### config.mk
export PLATFORM = ihp-sg13g2
export DESIGN_NAME = ej32_div_arb
export DESIGN_NICKNAME = d
export VERILOG_FILES = /design/src/rtl/ej32_pkg.sv /design/src/rtl/div_rr_arb.sv /design/src/rtl/ej32_div_arb.sv
export SDC_FILE = /design/constraint.sdc
export NUM_CORES = 1
export LEC_CHECK = 0
export ABC_AREA = 1
export BUFFER_PORTS_ARGS = -buffer_cell sg13g2_buf_4
export CORE_MARGIN = 25
export CORE_UTILIZATION = 64
export CTS_CLUSTER_SIZE = 4
export DETAILED_ROUTE_END_ITERATION = 16
export PLACE_DENSITY = 0.88
export SYNTH_ARGS = -nofsm -noshare
export SYNTH_HDL_FRONTEND = slang
export SYNTH_SLANG_ARGS = --single-unit
### constraint.sdc
create_clock -name clk -period 6.1 [get_ports clk]
set_clock_uncertainty 0.15 [all_clocks]
set_input_delay 0.915 -clock clk [delete_from_list [all_inputs] [get_ports clk]]
set_output_delay 0.915 -clock clk [all_outputs]
set_load 0.05 [all_outputs]
### src/rtl/ej32_pkg.sv
`default_nettype none
// ============================================================================
//  Module      : ej32_pkg
//  Description : Shared types and constants for the eJ32 divide engine.
//  Revision    : 1.0 - initial release
// ============================================================================
package ej32_pkg;

  localparam int DIV_DSZ = 32;
  localparam logic [DIV_DSZ-1:0] DIV_INT_MIN = DIV_DSZ'(1) << (DIV_DSZ - 1);

  typedef enum logic [2:0] {
    dIDLE = 3'd0,
    dLOAD = 3'd1,
    dITER = 3'd2,
    dFIX  = 3'd3,
    dDONE = 3'd4
  } div_st_t;

endpackage : ej32_pkg
`default_nettype wire

### src/rtl/div_rr_arb.sv
`default_nettype none
// ============================================================================
//  Module      : div_rr_arb
//  Description : Two-port round-robin arbiter. On a tie the port that was not
//                granted last wins; a lone requester always wins.
//  Revision    : 1.0 - initial release
// ============================================================================
module div_rr_arb (
  input  logic [1:0] req_v_i,
  input  logic       last_i,
  output logic [1:0] gnt_o
);

  // One-hot grant from the request vector and the last-granted port index.
  always_comb begin
    gnt_o = 2'b00;
    case (req_v_i)
      2'b01:   gnt_o = 2'b01;
      2'b10:   gnt_o = 2'b10;
      2'b11:   gnt_o = last_i ? 2'b01 : 2'b10;
      default: gnt_o = 2'b00;
    endcase
  end

endmodule : div_rr_arb
`default_nettype wire

### src/rtl/ej32_div_arb.sv
`default_nettype none
// ============================================================================
//  Module      : ej32_div_arb
//  Description : Shared 32-bit signed/unsigned radix-2 restoring divider with
//                a two-port round-robin front end and Java result semantics
//                (truncation toward zero, x/0 flagged, INT_MIN/-1 wraps).
//  Revision    : 1.0 - initial release
// ============================================================================
module ej32_div_arb
  import ej32_pkg::*;
#(
  parameter int DSZ = DIV_DSZ,
  parameter int CW  = 6
) (
  input  logic           clk,
  input  logic           rst,
  input  logic [1:0]     req_v,
  output logic [1:0]     req_r,
  input  logic [1:0]     req_sgn,
  input  logic [DSZ-1:0] x0,
  input  logic [DSZ-1:0] y0,
  input  logic [DSZ-1:0] x1,
  input  logic [DSZ-1:0] y1,
  output logic [1:0]     rsp_v,
  input  logic [1:0]     rsp_r,
  output logic [DSZ-1:0] q,
  output logic [DSZ-1:0] r,
  output logic           dz,
  output logic           busy
);

  localparam logic [DSZ-1:0] c_INT_MIN = {1'b1, {(DSZ-1){1'b0}}};

  div_st_t        state_q, state_d;
  logic           gsel_q, gsel_d;
  logic           last_q, last_d;
  logic           sgn_q, sgn_d;
  logic           negq_q, negq_d;
  logic           negr_q, negr_d;
  logic [DSZ-1:0] x_q, x_d;
  logic [DSZ-1:0] y_q, y_d;
  logic [DSZ-1:0] dvd_q, dvd_d;   // dividend shifts out, quotient shifts in
  logic [DSZ-1:0] dvs_q, dvs_d;
  logic [DSZ-1:0] rem_q, rem_d;
  logic [CW-1:0]  cnt_q, cnt_d;
  logic [DSZ-1:0] q_q, q_d;
  logic [DSZ-1:0] r_q, r_d;
  logic           dz_q, dz_d;

  logic [1:0]     w_gnt;
  logic [DSZ:0]   w_rem_sh;
  logic [DSZ-1:0] w_diff;
  logic           w_ge;
  logic [DSZ-1:0] w_xmag;
  logic [DSZ-1:0] w_ymag;

  div_rr_arb u_arb (
    .req_v_i (req_v),
    .last_i  (last_q),
    .gnt_o   (w_gnt)
  );

  // The shifted partial remainder needs DSZ+1 bits: the divisor magnitude can
  // reach 2^DSZ-1, so the remainder before shifting may already have its MSB set.
  assign w_rem_sh = {rem_q, dvd_q[DSZ-1]};
  assign w_ge     = w_rem_sh >= {1'b0, dvs_q};
  assign w_diff   = w_rem_sh[DSZ-1:0] - dvs_q;
  assign w_xmag   = (sgn_q && x_q[DSZ-1]) ? -x_q : x_q;
  assign w_ymag   = (sgn_q && y_q[DSZ-1]) ? -y_q : y_q;

  assign rsp_v = (state_q == dDONE) ? (gsel_q ? 2'b10 : 2'b01) : 2'b00;
  assign busy  = (state_q != dIDLE);
  assign q     = q_q;
  assign r     = r_q;
  assign dz    = dz_q;

  // Next-state, datapath update and request-ready strobe.
  always_comb begin
    state_d = state_q;
    gsel_d  = gsel_q;
    last_d  = last_q;
    sgn_d   = sgn_q;
    negq_d  = negq_q;
    negr_d  = negr_q;
    x_d     = x_q;
    y_d     = y_q;
    dvd_d   = dvd_q;
    dvs_d   = dvs_q;
    rem_d   = rem_q;
    cnt_d   = cnt_q;
    q_d     = q_q;
    r_d     = r_q;
    dz_d    = dz_q;
    req_r   = 2'b00;
    case (state_q)
      dIDLE: begin
        if (|req_v) begin
          req_r   = w_gnt;
          gsel_d  = w_gnt[1];
          sgn_d   = req_sgn[w_gnt[1]];
          x_d     = w_gnt[1] ? x1 : x0;
          y_d     = w_gnt[1] ? y1 : y0;
          state_d = dLOAD;
        end
      end
      dLOAD: begin
        negq_d = sgn_q & (x_q[DSZ-1] ^ y_q[DSZ-1]);
        negr_d = sgn_q & x_q[DSZ-1];
        dvd_d  = w_xmag;
        dvs_d  = w_ymag;
        rem_d  = '0;
        cnt_d  = CW'(DSZ - 1);
        if (y_q == '0) begin
          q_d     = '0;
          r_d     = x_q;
          dz_d    = 1'b1;
          state_d = dDONE;
        end else if (sgn_q && (x_q == c_INT_MIN) && (y_q == '1)) begin
          q_d     = c_INT_MIN;
          r_d     = '0;
          dz_d    = 1'b0;
          state_d = dDONE;
        end else begin
          state_d = dITER;
        end
      end
      dITER: begin
        rem_d = w_ge ? w_diff : w_rem_sh[DSZ-1:0];
        dvd_d = {dvd_q[DSZ-2:0], w_ge};
        if (cnt_q == '0) begin
          state_d = dFIX;
        end else begin
          cnt_d = cnt_q - CW'(1);
        end
      end
      dFIX: begin
        q_d     = negq_q ? -dvd_q : dvd_q;
        r_d     = negr_q ? -rem_q : rem_q;
        dz_d    = 1'b0;
        state_d = dDONE;
      end
      dDONE: begin
        if (rsp_r[gsel_q]) begin
          last_d  = gsel_q;
          state_d = dIDLE;
        end
      end
      default: state_d = dIDLE;
    endcase
  end

  // State and datapath registers with synchronous active-low reset.
  always_ff @(posedge clk) begin
    if (!rst) begin
      state_q <= dIDLE;
      gsel_q  <= 1'b0;
      last_q  <= 1'b1;
      sgn_q   <= 1'b0;
      negq_q  <= 1'b0;
      negr_q  <= 1'b0;
      x_q     <= '0;
      y_q     <= '0;
      dvd_q   <= '0;
      dvs_q   <= '0;
      rem_q   <= '0;
      cnt_q   <= '0;
      q_q     <= '0;
      r_q     <= '0;
      dz_q    <= 1'b0;
    end else begin
      state_q <= state_d;
      gsel_q  <= gsel_d;
      last_q  <= last_d;
      sgn_q   <= sgn_d;
      negq_q  <= negq_d;
      negr_q  <= negr_d;
      x_q     <= x_d;
      y_q     <= y_d;
      dvd_q   <= dvd_d;
      dvs_q   <= dvs_d;
      rem_q   <= rem_d;
      cnt_q   <= cnt_d;
      q_q     <= q_d;
      r_q     <= r_d;
      dz_q    <= dz_d;
    end
  end

endmodule : ej32_div_arb
`default_nettype wire

### Word level (Yosys, flattened, before mapping)

Cells that the tools add are included.

| storage, ports and cells | value |
|---|---|
| output and inout bits | 70 |
| flip-flop bits (word level) | 239 |
| bits of input ports | 136 |
| word-level logic and storage cells | 93 |

| operators by class | value |
|---|---|
| order comparisons | 3 |
| reductions and logical operators | 16 |
| equality and inequality tests | 14 |
| bitwise gates (word level) | 3 |
| add/subtract/negate cells | 6 |
| mux-type cells | 36 |

Operator list:

| cell | count |
|---|---|
| $mux W32 | 11 |
| $pmux W32 S2 | 4 |
| $neg A32 Y32 | 4 |
| $eq A32 B32 Y1 const B | 2 |
| $ge A33 B32 Y1 | 1 |
| $logic_not A32 Y1 | 1 |
| $sub A32 B32 Y32 | 1 |
| $mux W3 | 5 |
| $pmux W3 S5 | 1 |
| $pmux W6 S2 | 1 |
| $mux W2 | 5 |
| $reduce_and A2 Y1 | 4 |
| $eq A3 B2 Y1 const B | 2 |
| $logic_not A6 Y1 | 1 |
| $mux W1 | 6 |
| $mux W6 | 1 |
| $ne A2 B2 Y1 const B | 3 |
| $pmux W2 S3 | 1 |
| $sub A6 B1 Y6 const B | 1 |
| $eq A2 B2 Y1 const B | 2 |
| $logic_and A1 B1 Y1 | 4 |
| $lt A1 B2 Y1 const B | 2 |
| $reduce_bool A2 Y1 | 2 |
| $eq A3 B1 Y1 const B | 1 |
| 11 further kinds | 12 |

### Depth between registers and ports, before layout

Gate-level depths: netlist (run 1).

| logic depth | value |
|---|---|
| depth in word-level cells | 6 |
| mapped depth | 41 |
| depth with buffers taken out | 39 |

### Hierarchy

Synthesis (run 1) repeated with hierarchy kept, for this count alone.

| second synthesis, totals | value |
|---|---|
| cell total of the unflattened synthesis | 2013 |
| area, all modules | 27681.4 um^2 |

Modules (own cells, without submodules):

| module | sequential area each (um^2) | area an instance (um^2) | cells each | times used |
|---|---|---|---|---|
| ej32_div_arb | 11708.3 | 27636.0 | 2008 | 1 |
| div_rr_arb | 0.0 | 45.4 | 5 | 1 |

### Least setup slack after synthesis (run 1)

OpenSTA, ideal clock, no wires.

| timing path | value |
|---|---|
| path kind | register to register |
| from | register dvd_q[0] |
| to | register q_q[31], in the netlist q[31] |
| clock period less this slack | 3.188 ns |
| arrival | 2.916 ns |
| path buffers | 1 |
| library setup time | 0.122 ns |
| cell stages (with the launch flop) | 40 |
| required time | 5.828 ns |
| setup slack | 2.912 ns |
| cell sequence | dfrbpq_1 -> buf_16 -> nor2_2 -> nand3b_1 -> nor2_2 -> inv_2 -> nor2_2 -> inv_4 -> nor2_2 -> nand3b_1 -> nor2_2 -> inv_2 -> nor2_2 -> inv_4 -> nor2_2 -> nand2_2 -> nor2_2 -> inv_2 -> [4 not listed] -> nor2_2 -> nand2_2 -> nor2_2 -> nand2_2 -> nor2_2 -> nand2_2 -> nor3_2 -> nand3_1 -> o21ai_1 -> o21ai_1 -> a21oi_2 -> o21ai_1 -> nor2_2 -> inv_2 -> nand3_1 -> nand3_1 -> nand3_1 -> a21oi_2 |

| between the ends | value |
|---|---|
| cells in the longest elaborated chain, start to end | 3 |

Ends and longest elaborated chain:

| element | line | text |
|---|---|---|
| start, declared | ej32_div_arb.sv:42 | `logic [DSZ-1:0] dvd_q, dvd_d;` |
| start signal, assigned | ej32_div_arb.sv:179 | `dvd_q <= dvd_d;` |
| $neg A32 Y32 | ej32_div_arb.sv:137 | `q_d = negq_q ? -dvd_q : dvd_q;` |
| $mux W32 | ej32_div_arb.sv:137 |  |
| $pmux W32 S2 | ej32_div_arb.sv:95 | `case (state_q)` |
| end signal, assigned | ej32_div_arb.sv:183 | `q_q <= q_d;` |
| end, declared | ej32_div_arb.sv:46 | `logic [DSZ-1:0] q_q, q_d;` |

No other way between the ends.
A chain may end at the register's enable or synchronous reset.

==> results.txt, run 1 <==
The number of port buffers is 205. Pin placement for this block handled 206 I/O pins. The synthesized design devotes to its leading area cell type 42.5% of total area. In this run the worst path has a maximum fanout of 8. The launch point of the worst reg-to-reg path is x_q[2]$_SDFFE_PN0P_. The iteration count of the initial detailed-routing pass came out at 5.

The clock-pin transition on the worst setup and hold timing paths is 0.02 ns. The sequential share of the synthesized area came out at 42.5%. The post-layout net count is 2580.

The TritonCTS clock tree is done. The cell internal power dissipation is 5.45 mW. The synthesized instance count is 1962.

The number of max-fanout violations in the final report is 1. For flop-to-flop paths, the worst setup slack is 1.50 ns. The power per standard cell area came out at 236 mW/mm^2. The final reports fail on fanout limit. Among all flip-flop cells after synthesis, the most frequent one is dfrbpq_1. The vias per cell came out at 6.59.

Across the VDD grid, the largest voltage drop is 4.11 mV. The setup-violating endpoint count in the final report came out at 0. In this run the remaining antenna-violating nets after routing total 0. The run finished, with violations left. Detailed placement finished with a half-perimeter wire length of 53900 um. The length of routed wiring on Metal2 came out at 34600 um. The number of global-route vias before repair is 15500.

Wires add up to 73900 um. The number of buffers on the longest clock path came out at 3. The actual transition at the worst max-transition pin is 0.488 ns. The cell area after technology mapping came out at 0.0276 mm^2. The die covers 0.0663 mm^2.

The clock latency on the worst-skew pair is 0.39 ns. Cells with a size suffix above 1 make up 15.1% of the layout. The number of tap cells added at floorplan came out at 0. The hold violation count in the final report is 0. For this run, the number of Yosys warnings is 1. The H-tree depth is 4. The cell repeated most along the worst path is nor2_1.

The core region area came out at 0.0422 mm^2. The number of design-rule violations left by the first detailed-router iteration came out at 1463. The startpoint type of the worst setup path is a register. In this run the critical register-to-register path is captured at r[29]$_SDFFE_PN0P_.

Buffers inserted during clock tree synthesis total 77. The final period demand of the worst path came out at 4.60 ns. The count of standard-cell rows came out at 54. The count of cells resized by post-cts repair came out at 0.

STA puts the critical path data required time at 6.20 ns. In the routed design, unresolved DRC markers number 0. The number of fill cells came out at 1446. Summed over all layers, the global routing overflow is 0.

Clock tree synthesis selected as its root buffer the cell buf_8. After synthesis, the cell types taking the most area are dfrbpq_1 42%, a21oi_1 12%, nand2_1 7.6%. The leakage power came out at 774 nW.

The width of the chip came out at 258 um. Entering global routing, the biggest net connects 17 pins. The average wire length per cell after detail routing came out at 30.2 um. In this run, flip-flops and latches consume 36.4% of the power. The routed length on Metal4 is 6860 um.

Setup repair after global routing left no endpoint under its margin. The initial standard-cell utilization of the core is 65.3%. The destination of the critical timing path is r[29]$_SDFFE_PN0P_.

The accumulated negative setup slack is 0 ns. The fmax is 0.217 GHz. At the end of routability-driven placement, the weighted congestion stood at 0.608. The most critical setup path has its startpoint at x_q[2]$_SDFFE_PN0P_.

The clock network accounts for 31.5% of the total power. The highest-delay cell along the critical path is buf_1. From synthesis to final layout, the design area changed by 26.8%. The count of clock tree sinks is 239. For this design, the CTS-stage hold fixing added 0 buffers. The overall fraction of global-route tracks in use came out at 14.6%. The number of antenna diodes in the final layout is 0. The flip-flop and latch count after synthesis came out at 239. The initial antenna violation count came out at 0. The logic depth of the worst register-to-register path came out at 36. Summed over all instances, the cell type with the most area after synthesis is dfrbpq_1. The switching power is 2.78 mW. The classification of the worst-slack hold path is register to register.

The number of distinct standard cells referenced by the synthesized netlist came out at 31. Measured against its own limit, the worst slew margin works out to 80.5%. The arrival time reported for the critical path endpoint came out at 4.70 ns.

The post-CTS setup buffer count is 0. The global-route wire length before repair came out at 111000 um. Net switching is 33.8% of the power. The routed via count came out at 16100. Leaving out fill and tap cells, the most frequent cell in the layout is a21oi_1. STA classifies the critical path endpoint as a register.

The end-of-flow core utilization is 82.8%. In the layout the commonest cells are 365 x a21oi_1, 288 x nand2_1, 239 x dfrbpq_1, 239 x tiehi, 205 x buf_4. The Metal3 routed wirelength is 31800 um.

The maximum cell stage delay along the critical path came out at 0.23 ns. Of the available clock period, the critical path in the final layout requires 75.5%. The share of total power dissipated in combinational logic is 32.1%. The count of final max-slew check failures is 0.

The reported max-cap violation count came out at 0. The critical path class is register to register. The mean instance size in the synthesized netlist came out at 14.0 um^2. The floorplan die height is 258 um.
[layout make-up]
class,count,area [um^2],area share (%)
Multi-Input combinational cell,1369,12800,36.7
Clock buffer,81,3650,10.4
Clock inverter,1,5.44,0.0156
Tie cell,239,1730,4.96
Timing Repair Buffer,371,4180,12.0
Inverter,147,856,2.45
Sequential cell,239,11700,33.5
[critical path: cells and delay by family (launching register included)]
| kind | cells | cell delay [ns] |
|---|---|---|
| compound gates | 2 | 0.23 |
| buf+inv | 5 | 0.61 |
| flops | 1 | 0.19 |
| simple gates | 29 | 3.29 |
[registers in the layout, indices dropped and copies added, names as in the netlist, 3 cells and up]
signal and flops:
dvs_q 32, r 32, rem_q 32, state_q 3
x_q 32, cnt_q 6, q 32, dvd_q 32
y_q 32
[cells by family (layout without fill, tap and decap cells)]
kind of cell    Yosys count  after routing  share of synthesized area [%]
other cells               1            239                         0.0263
compound gates          650            650                           23.0
xor+xnor                 67             67                           3.53
buf+inv                 353            600                           11.0
simple gates            652            652                           20.0
flops                   239            239                           42.5
[per-layer routing]
| layer | global-route usage (%) | vias up | share of wire, % |
|---|---|---|---|
| Metal1 | - | 7567 | - |
| Metal2 | 35.7 | 7425 | 47 |
| Metal3 | 22.5 | 1091 | 43 |
| Metal4 | 1.37 | 34 | 9.3 |
| Metal5 | 0.194 | - | 0.70 |
[cell usage after synthesis, types with 16 or more instances]
library cell / count
a21oi_1: 365
a221oi_1: 47
a22oi_1: 64
buf_1: 144
buf_2: 27
buf_8: 24
dfrbpq_1: 239
inv_1: 126
inv_2: 16
nand2_1: 288
nand2_2: 19
nand2b_1: 28
nand3_1: 102
nand3b_1: 38
nor2_1: 95
nor2_2: 36
nor2b_1: 21
o21ai_1: 158
xnor2_1: 55
[power by group through the flow]
stage	combinational [mW]	clock [mW]	sequential (mW)
6_report	2.64	2.60	3.00
5_1_grt	2.90	2.67	3.03
4_1_cts	2.57	2.59	2.99
3_5_place_dp	2.47	0	2.99
3_3_place_gp	2.36	0	2.97
2_1_floorplan	2.05	0	2.81
[worst min path at each step]
| stage | from | to | slack, ns | cells after the start |
|---|---|---|---|---|
| 6_report | q[9]$_SDFFE_PN0P_ | q[9]$_SDFFE_PN0P_ | 0.16 | 2 |
| 5_1_grt | state_q[0]$_SDFFE_PN0P_ | state_q[0]$_SDFFE_PN0P_ | 0.17 | 1 |
| 4_1_cts | state_q[0]$_SDFFE_PN0P_ | state_q[0]$_SDFFE_PN0P_ | 0.15 | 1 |
| 3_5_place_dp | state_q[0]$_SDFFE_PN0P_ | state_q[0]$_SDFFE_PN0P_ | 0.13 | 1 |
| 3_3_place_gp | state_q[0]$_SDFFE_PN0P_ | state_q[0]$_SDFFE_PN0P_ | 0.11 | 1 |
| 2_1_floorplan | state_q[0]$_SDFFE_PN0P_ | state_q[0]$_SDFFE_PN0P_ | 0.10 | 1 |
[per-stage QoR]
step	cells	power [mW]	hold WS, ns	instance area, um^2	setup WS, ns
global route	2447	8.59	0.165	35000	1.17
floorplan	2200	4.86	0.102	29300	2.91
detailed placement	2365	5.46	0.133	31300	1.97
finish	2447	8.24	0.156	35000	1.50
global placement	2365	5.34	0.114	31300	2.24
CTS	2447	8.15	0.155	35000	1.68
Power figures use the tool's default switching activity.
==> inputs of run 2 (changes only) <==
--- a/config.mk
+++ b/config.mk
@@ -5,13 +5,13 @@
 export SDC_FILE = /design/constraint.sdc
 export NUM_CORES = 1
 export LEC_CHECK = 0
-export ABC_AREA = 1
+export ABC_AREA = 0
 export BUFFER_PORTS_ARGS = -buffer_cell sg13g2_buf_4
 export CORE_MARGIN = 25
-export CORE_UTILIZATION = 64
+export CORE_UTILIZATION = 54
 export CTS_CLUSTER_SIZE = 4
 export DETAILED_ROUTE_END_ITERATION = 16
-export PLACE_DENSITY = 0.88
+export PLACE_DENSITY = 0.79
 export SYNTH_ARGS = -nofsm -noshare
 export SYNTH_HDL_FRONTEND = slang
 export SYNTH_SLANG_ARGS = --single-unit
==> constraint.sdc (replaced) <==
create_clock -name clk -period 4.2 [get_ports clk]
set_clock_uncertainty 0.15 [all_clocks]
set_input_delay 0.63 -clock clk [delete_from_list [all_inputs] [get_ports clk]]
set_output_delay 0.63 -clock clk [all_outputs]
set_load 0.05 [all_outputs]
==> run 2 against run 1 <==
Against the previous run: the flow still finishes with violations (fanout limit); critical path type unchanged; combinational power decreased by 34%; critical path depth down 23; first-iteration DRC count decreased by 18%; count of clock-buffer cells in the layout did not move; core utilization is 14 points lower; design area grew 3.3%; synthesized area rose by 5.5%; fmax increased by 48%.
==> results.txt, run 2 <==
The cell internal power dissipation is 6.89 mW (+26%). The total number of yosys warnings is 1 (unchanged). The initial antenna violation count is 0 (unchanged).

The overall fraction of global-route tracks in use came to 10.9% (-3.6 points). The fraction of the cycle the final worst path needs came to 74.1% (-1.4 points). The number of design-rule violations left by the first detailed-router iteration is 1195 (-18%). The classification of the worst-slack hold path is register to register. The maximum vdd ir drop came to 3.80 mV (-7.6%). The hold violation count in the final report came out at 0 (unchanged). The Metal4 usage is 0.918% (-0.45 points). The routed via count came out at 14800 (-8.2%). The half-perimeter wire length after placement is 53400 um (-0.96%). The iteration count of the initial detailed-routing pass is 5 (unchanged). The part of the total power dissipated in combinational logic is 19.2% (-13 points). STA classifies the critical path endpoint as a register. The tightest hold margin is 0.131 ns (-0.0252 ns).

The count of standard-cell rows is 60 (+11%). The worst endpoint required time is 4.31 ns (-1.89 ns). The setup slack of the critical path after layout came out at 1.09 ns (-0.408 ns). The cell area after technology mapping came to 0.0291 mm^2 (+5.5%). The net switching share of the total power is 24.5% (-9.3 points).

Sorting the synthesized cells by area gives the leading types as dfrbpq_1 40%, nor2_1 6.0%, buf_1 5.6%. The mean instance size in the synthesized netlist came to 14.3 um^2 (+2.0%). The initial standard-cell utilization of the core is 55.4% (-9.9 points). The cell area after layout came to 0.0361 mm^2 (+3.3%). The Metal3 track demand over resource in global routing is 16.9% (-5.6 points). The run finished, with violations left.

The number of standard cells in the final layout excluding fillers came out at 2422 (-1.0%). The area fraction of the dominant cell type after synthesis is 40.3% (-2.2 points). The number of buffers added to fix hold violations after cts came out at 0 (unchanged). The last weighted congestion value of the routability-driven placer is 0.543 (-11%). Leaving out fill and tap cells, the most frequent cell in the layout is nor2_1. The share of power burned in registers is 39.7% (+3.3 points). The worst setup path is of the register to register kind. The count of cells resized by post-cts repair is 0 (unchanged). The number of nets with antenna violations after detailed routing was 0 (unchanged). The leakage power is 1300 nW (+68%). The average wire length per cell after detail routing came out at 27.9 um (-7.5%). The number of top-level design ports was 206 (unchanged).

The number of max-fanout violations in the final report is 1 (unchanged). The actual transition at the worst max-transition pin came out at 0.491 ns (+0.00341 ns). The final antenna diode count came out at 0 (unchanged).

The aggregate global routing overflow came out at 0 (unchanged). The worst max-slew margin expressed relative to the limit is 80.4% (-0.14 points). The arrival time reported for the critical path endpoint is 3.22 ns (-1.48 ns). The accumulated negative setup slack came out at 0 ns (unchanged). The vias per cell came out at 6.11 (-7.3%). The number of distinct standard cells referenced by the synthesized netlist was 37 (+19%). The count of clock tree sinks is 239 (unchanged). The flip-flop and latch count after synthesis is 239 (unchanged).

The TritonCTS buffer count is 77 (unchanged). The most utilized layer in the global route result is Metal2. The H-tree depth came out at 4 (unchanged).

The worst register-to-register path begins at y_q[0]$_SDFFE_PN0P_. The sequential share of the synthesized area came out at 40.3% (-2.2 points). The pre-CTS setup slack was 1.15 ns (-0.821 ns).

The number of port buffers came out at 205 (unchanged). After synthesis, the most frequently instantiated cells are 242 x nor2_1, 239 x dfrbpq_1, 224 x buf_1. The final period demand of the worst path came out at 3.11 ns (-1.49 ns). The switching power is 2.24 mW (-20%). The DRC violations left was 0 (unchanged). The post-detailed-routing wire length was 67600 um (-8.5%).

The global-route Metal2 utilization is 27.0% (-8.7 points). The tree is rooted in a buf_8. The count of final max-slew check failures is 0 (unchanged). The total power consumption of the routed design came out at 9.13 mW (+11%). The core region area came out at 0.0525 mm^2 (+24%). The clock latency on the worst-skew pair was 0.39 ns (about the same). The start point of the worst hold path is cnt_q[5]$_SDFFE_PN0P_. The synthesized instance count came out at 2028 (+3.4%). The power per standard cell area was 253 mW/mm^2 (+7.3%). The maximum number of pins on one net before global-route repair was 17 (unchanged).

The post-layout net count came out at 2555 (-0.97%). The width of the chip is 282 um (+9.5%). The largest total area in the synthesized netlist belongs to dfrbpq_1. The share of total power in the clock network came out at 41.2% (+9.7 points).

Leaving out fill and tap cells, the most frequent cells in the layout are 242 x nor2_1, 239 x dfrbpq_1, 239 x tiehi. The prevailing post-synth register cell is dfrbpq_1. The setup-violating endpoint count in the final report was 0 (unchanged). The checks that failed: fanout limit. The critical path startpoint is y_q[0]$_SDFFE_PN0P_.

The clock-pin transition on the worst setup and hold timing paths came out at 0.02 ns (about the same). The floorplan die height is 282 um (+9.5%). The most frequent cell after synthesis is nor2_1.

The share of post-route cells with drive strength above 1 came out at 13.5% (-1.6 points). The cell total after placement is 2340 (-1.1%). The post-placement cell area is 0.0324 mm^2 (+3.6%).

The area of the die came out at 0.0795 mm^2 (+20%). Compared with the post-synthesis result, the final layout area differs by 24.2%. The global-route wire length before repair is 104000 um (-6.9%). The end-of-flow core utilization is 68.8% (-14 points). The worst setup path is launched from a register.

The fmax is 0.321 GHz (+48%). Setup repair after global routing left no endpoint under its margin. The number of buffers on the longest clock path is 3 (unchanged). The number of global-route vias before repair is 14700 (-5.1%). The post-CTS setup buffer count was 0 (unchanged). The number of tap cells added at floorplan came out at 0 (unchanged). The reported max-cap violation count came to 0 (unchanged). The TritonCTS clock tree is done. The number of fill cells came out at 2448 (+69%). The peak fanout along the critical path came out at 8 (unchanged).
## run 2: changes by cell type in the layout (fill, tap and decap cells not counted), moves of 64 or more
cell     before  now
a21oi_1     365  124
mux2_1        0   69
xor2_1       12   76
nand2_1     288  188
inv_1       127   56
nor2_1       95  242
nor3_1        6  121
## run 2: final timing paths
check / end / slack, ns / cells past startpoint
worst max-delay path: q[17]$_SDFFE_PN0P_ / 1.09 / 13
worst min-delay path: cnt_q[5]$_SDFFE_PN0P_ / 0.13 / 2
worst max register to register: q[17]$_SDFFE_PN0P_ / 1.09 / 13
worst min register to register: cnt_q[5]$_SDFFE_PN0P_ / 0.13 / 2
## run 2: logic make-up after synthesis
| kind of cell | Yosys count | share of synthesized area (%) |
|---|---|---|
| AOI/OAI and AO/OA | 369 | 12.4 |
| xor gates and xnor gates | 178 | 8.89 |
| buffers and inverters | 337 | 9.37 |
| DFF | 239 | 40.3 |
| muxes | 69 | 4.31 |
| other | 1 | 0.0250 |
| and+or+nand+nor | 835 | 24.7 |
## run 2: final cells by class
class	count	area [um^2]	share of cell area [%]
clock buffers	81	3650	10.1
clock inverters	1	5.44	0.0151
inverters	55	299	0.829
multi-input cells	1451	14600	40.5
flip-flops and latches	239	11700	32.4
tie cells	239	1730	4.80
repair buffers	356	4070	11.3
## run 2: power groups by stage
| stage | sequential [mW] | clock [mW] | combinational (mW) |
|---|---|---|---|
| final | 3.62 | 3.76 | 1.75 |
| after global routing | 3.65 | 3.88 | 1.93 |
| after CTS | 3.62 | 3.77 | 1.73 |
| after detailed placement | 3.64 | 0 | 1.70 |
| after global placement | 3.63 | 0 | 1.66 |
| after floorplan | 3.44 | 0 | 1.57 |
## run 2: worst max-delay path, cell delays in order (launching register included)
cell and delay [ns]:
dfrbpq_1 0.24, or4_1 0.30, or4_1 0.21, nor4_2 0.16
nand4_1 0.30, or3_1 0.28, nor4_2 0.32, o21ai_1 0.12
and2_1 0.18, and2_2 0.20, buf_1 0.17, buf_1 0.23
nand2_2 0.07, o21ai_1 0.05
## run 2: routing by layer
layer	vias to the layer above	routed length [um]
Metal5	-	101
Metal4	12	4420
Metal3	617	29200
Metal2	6705	33800
Metal1	7455	-
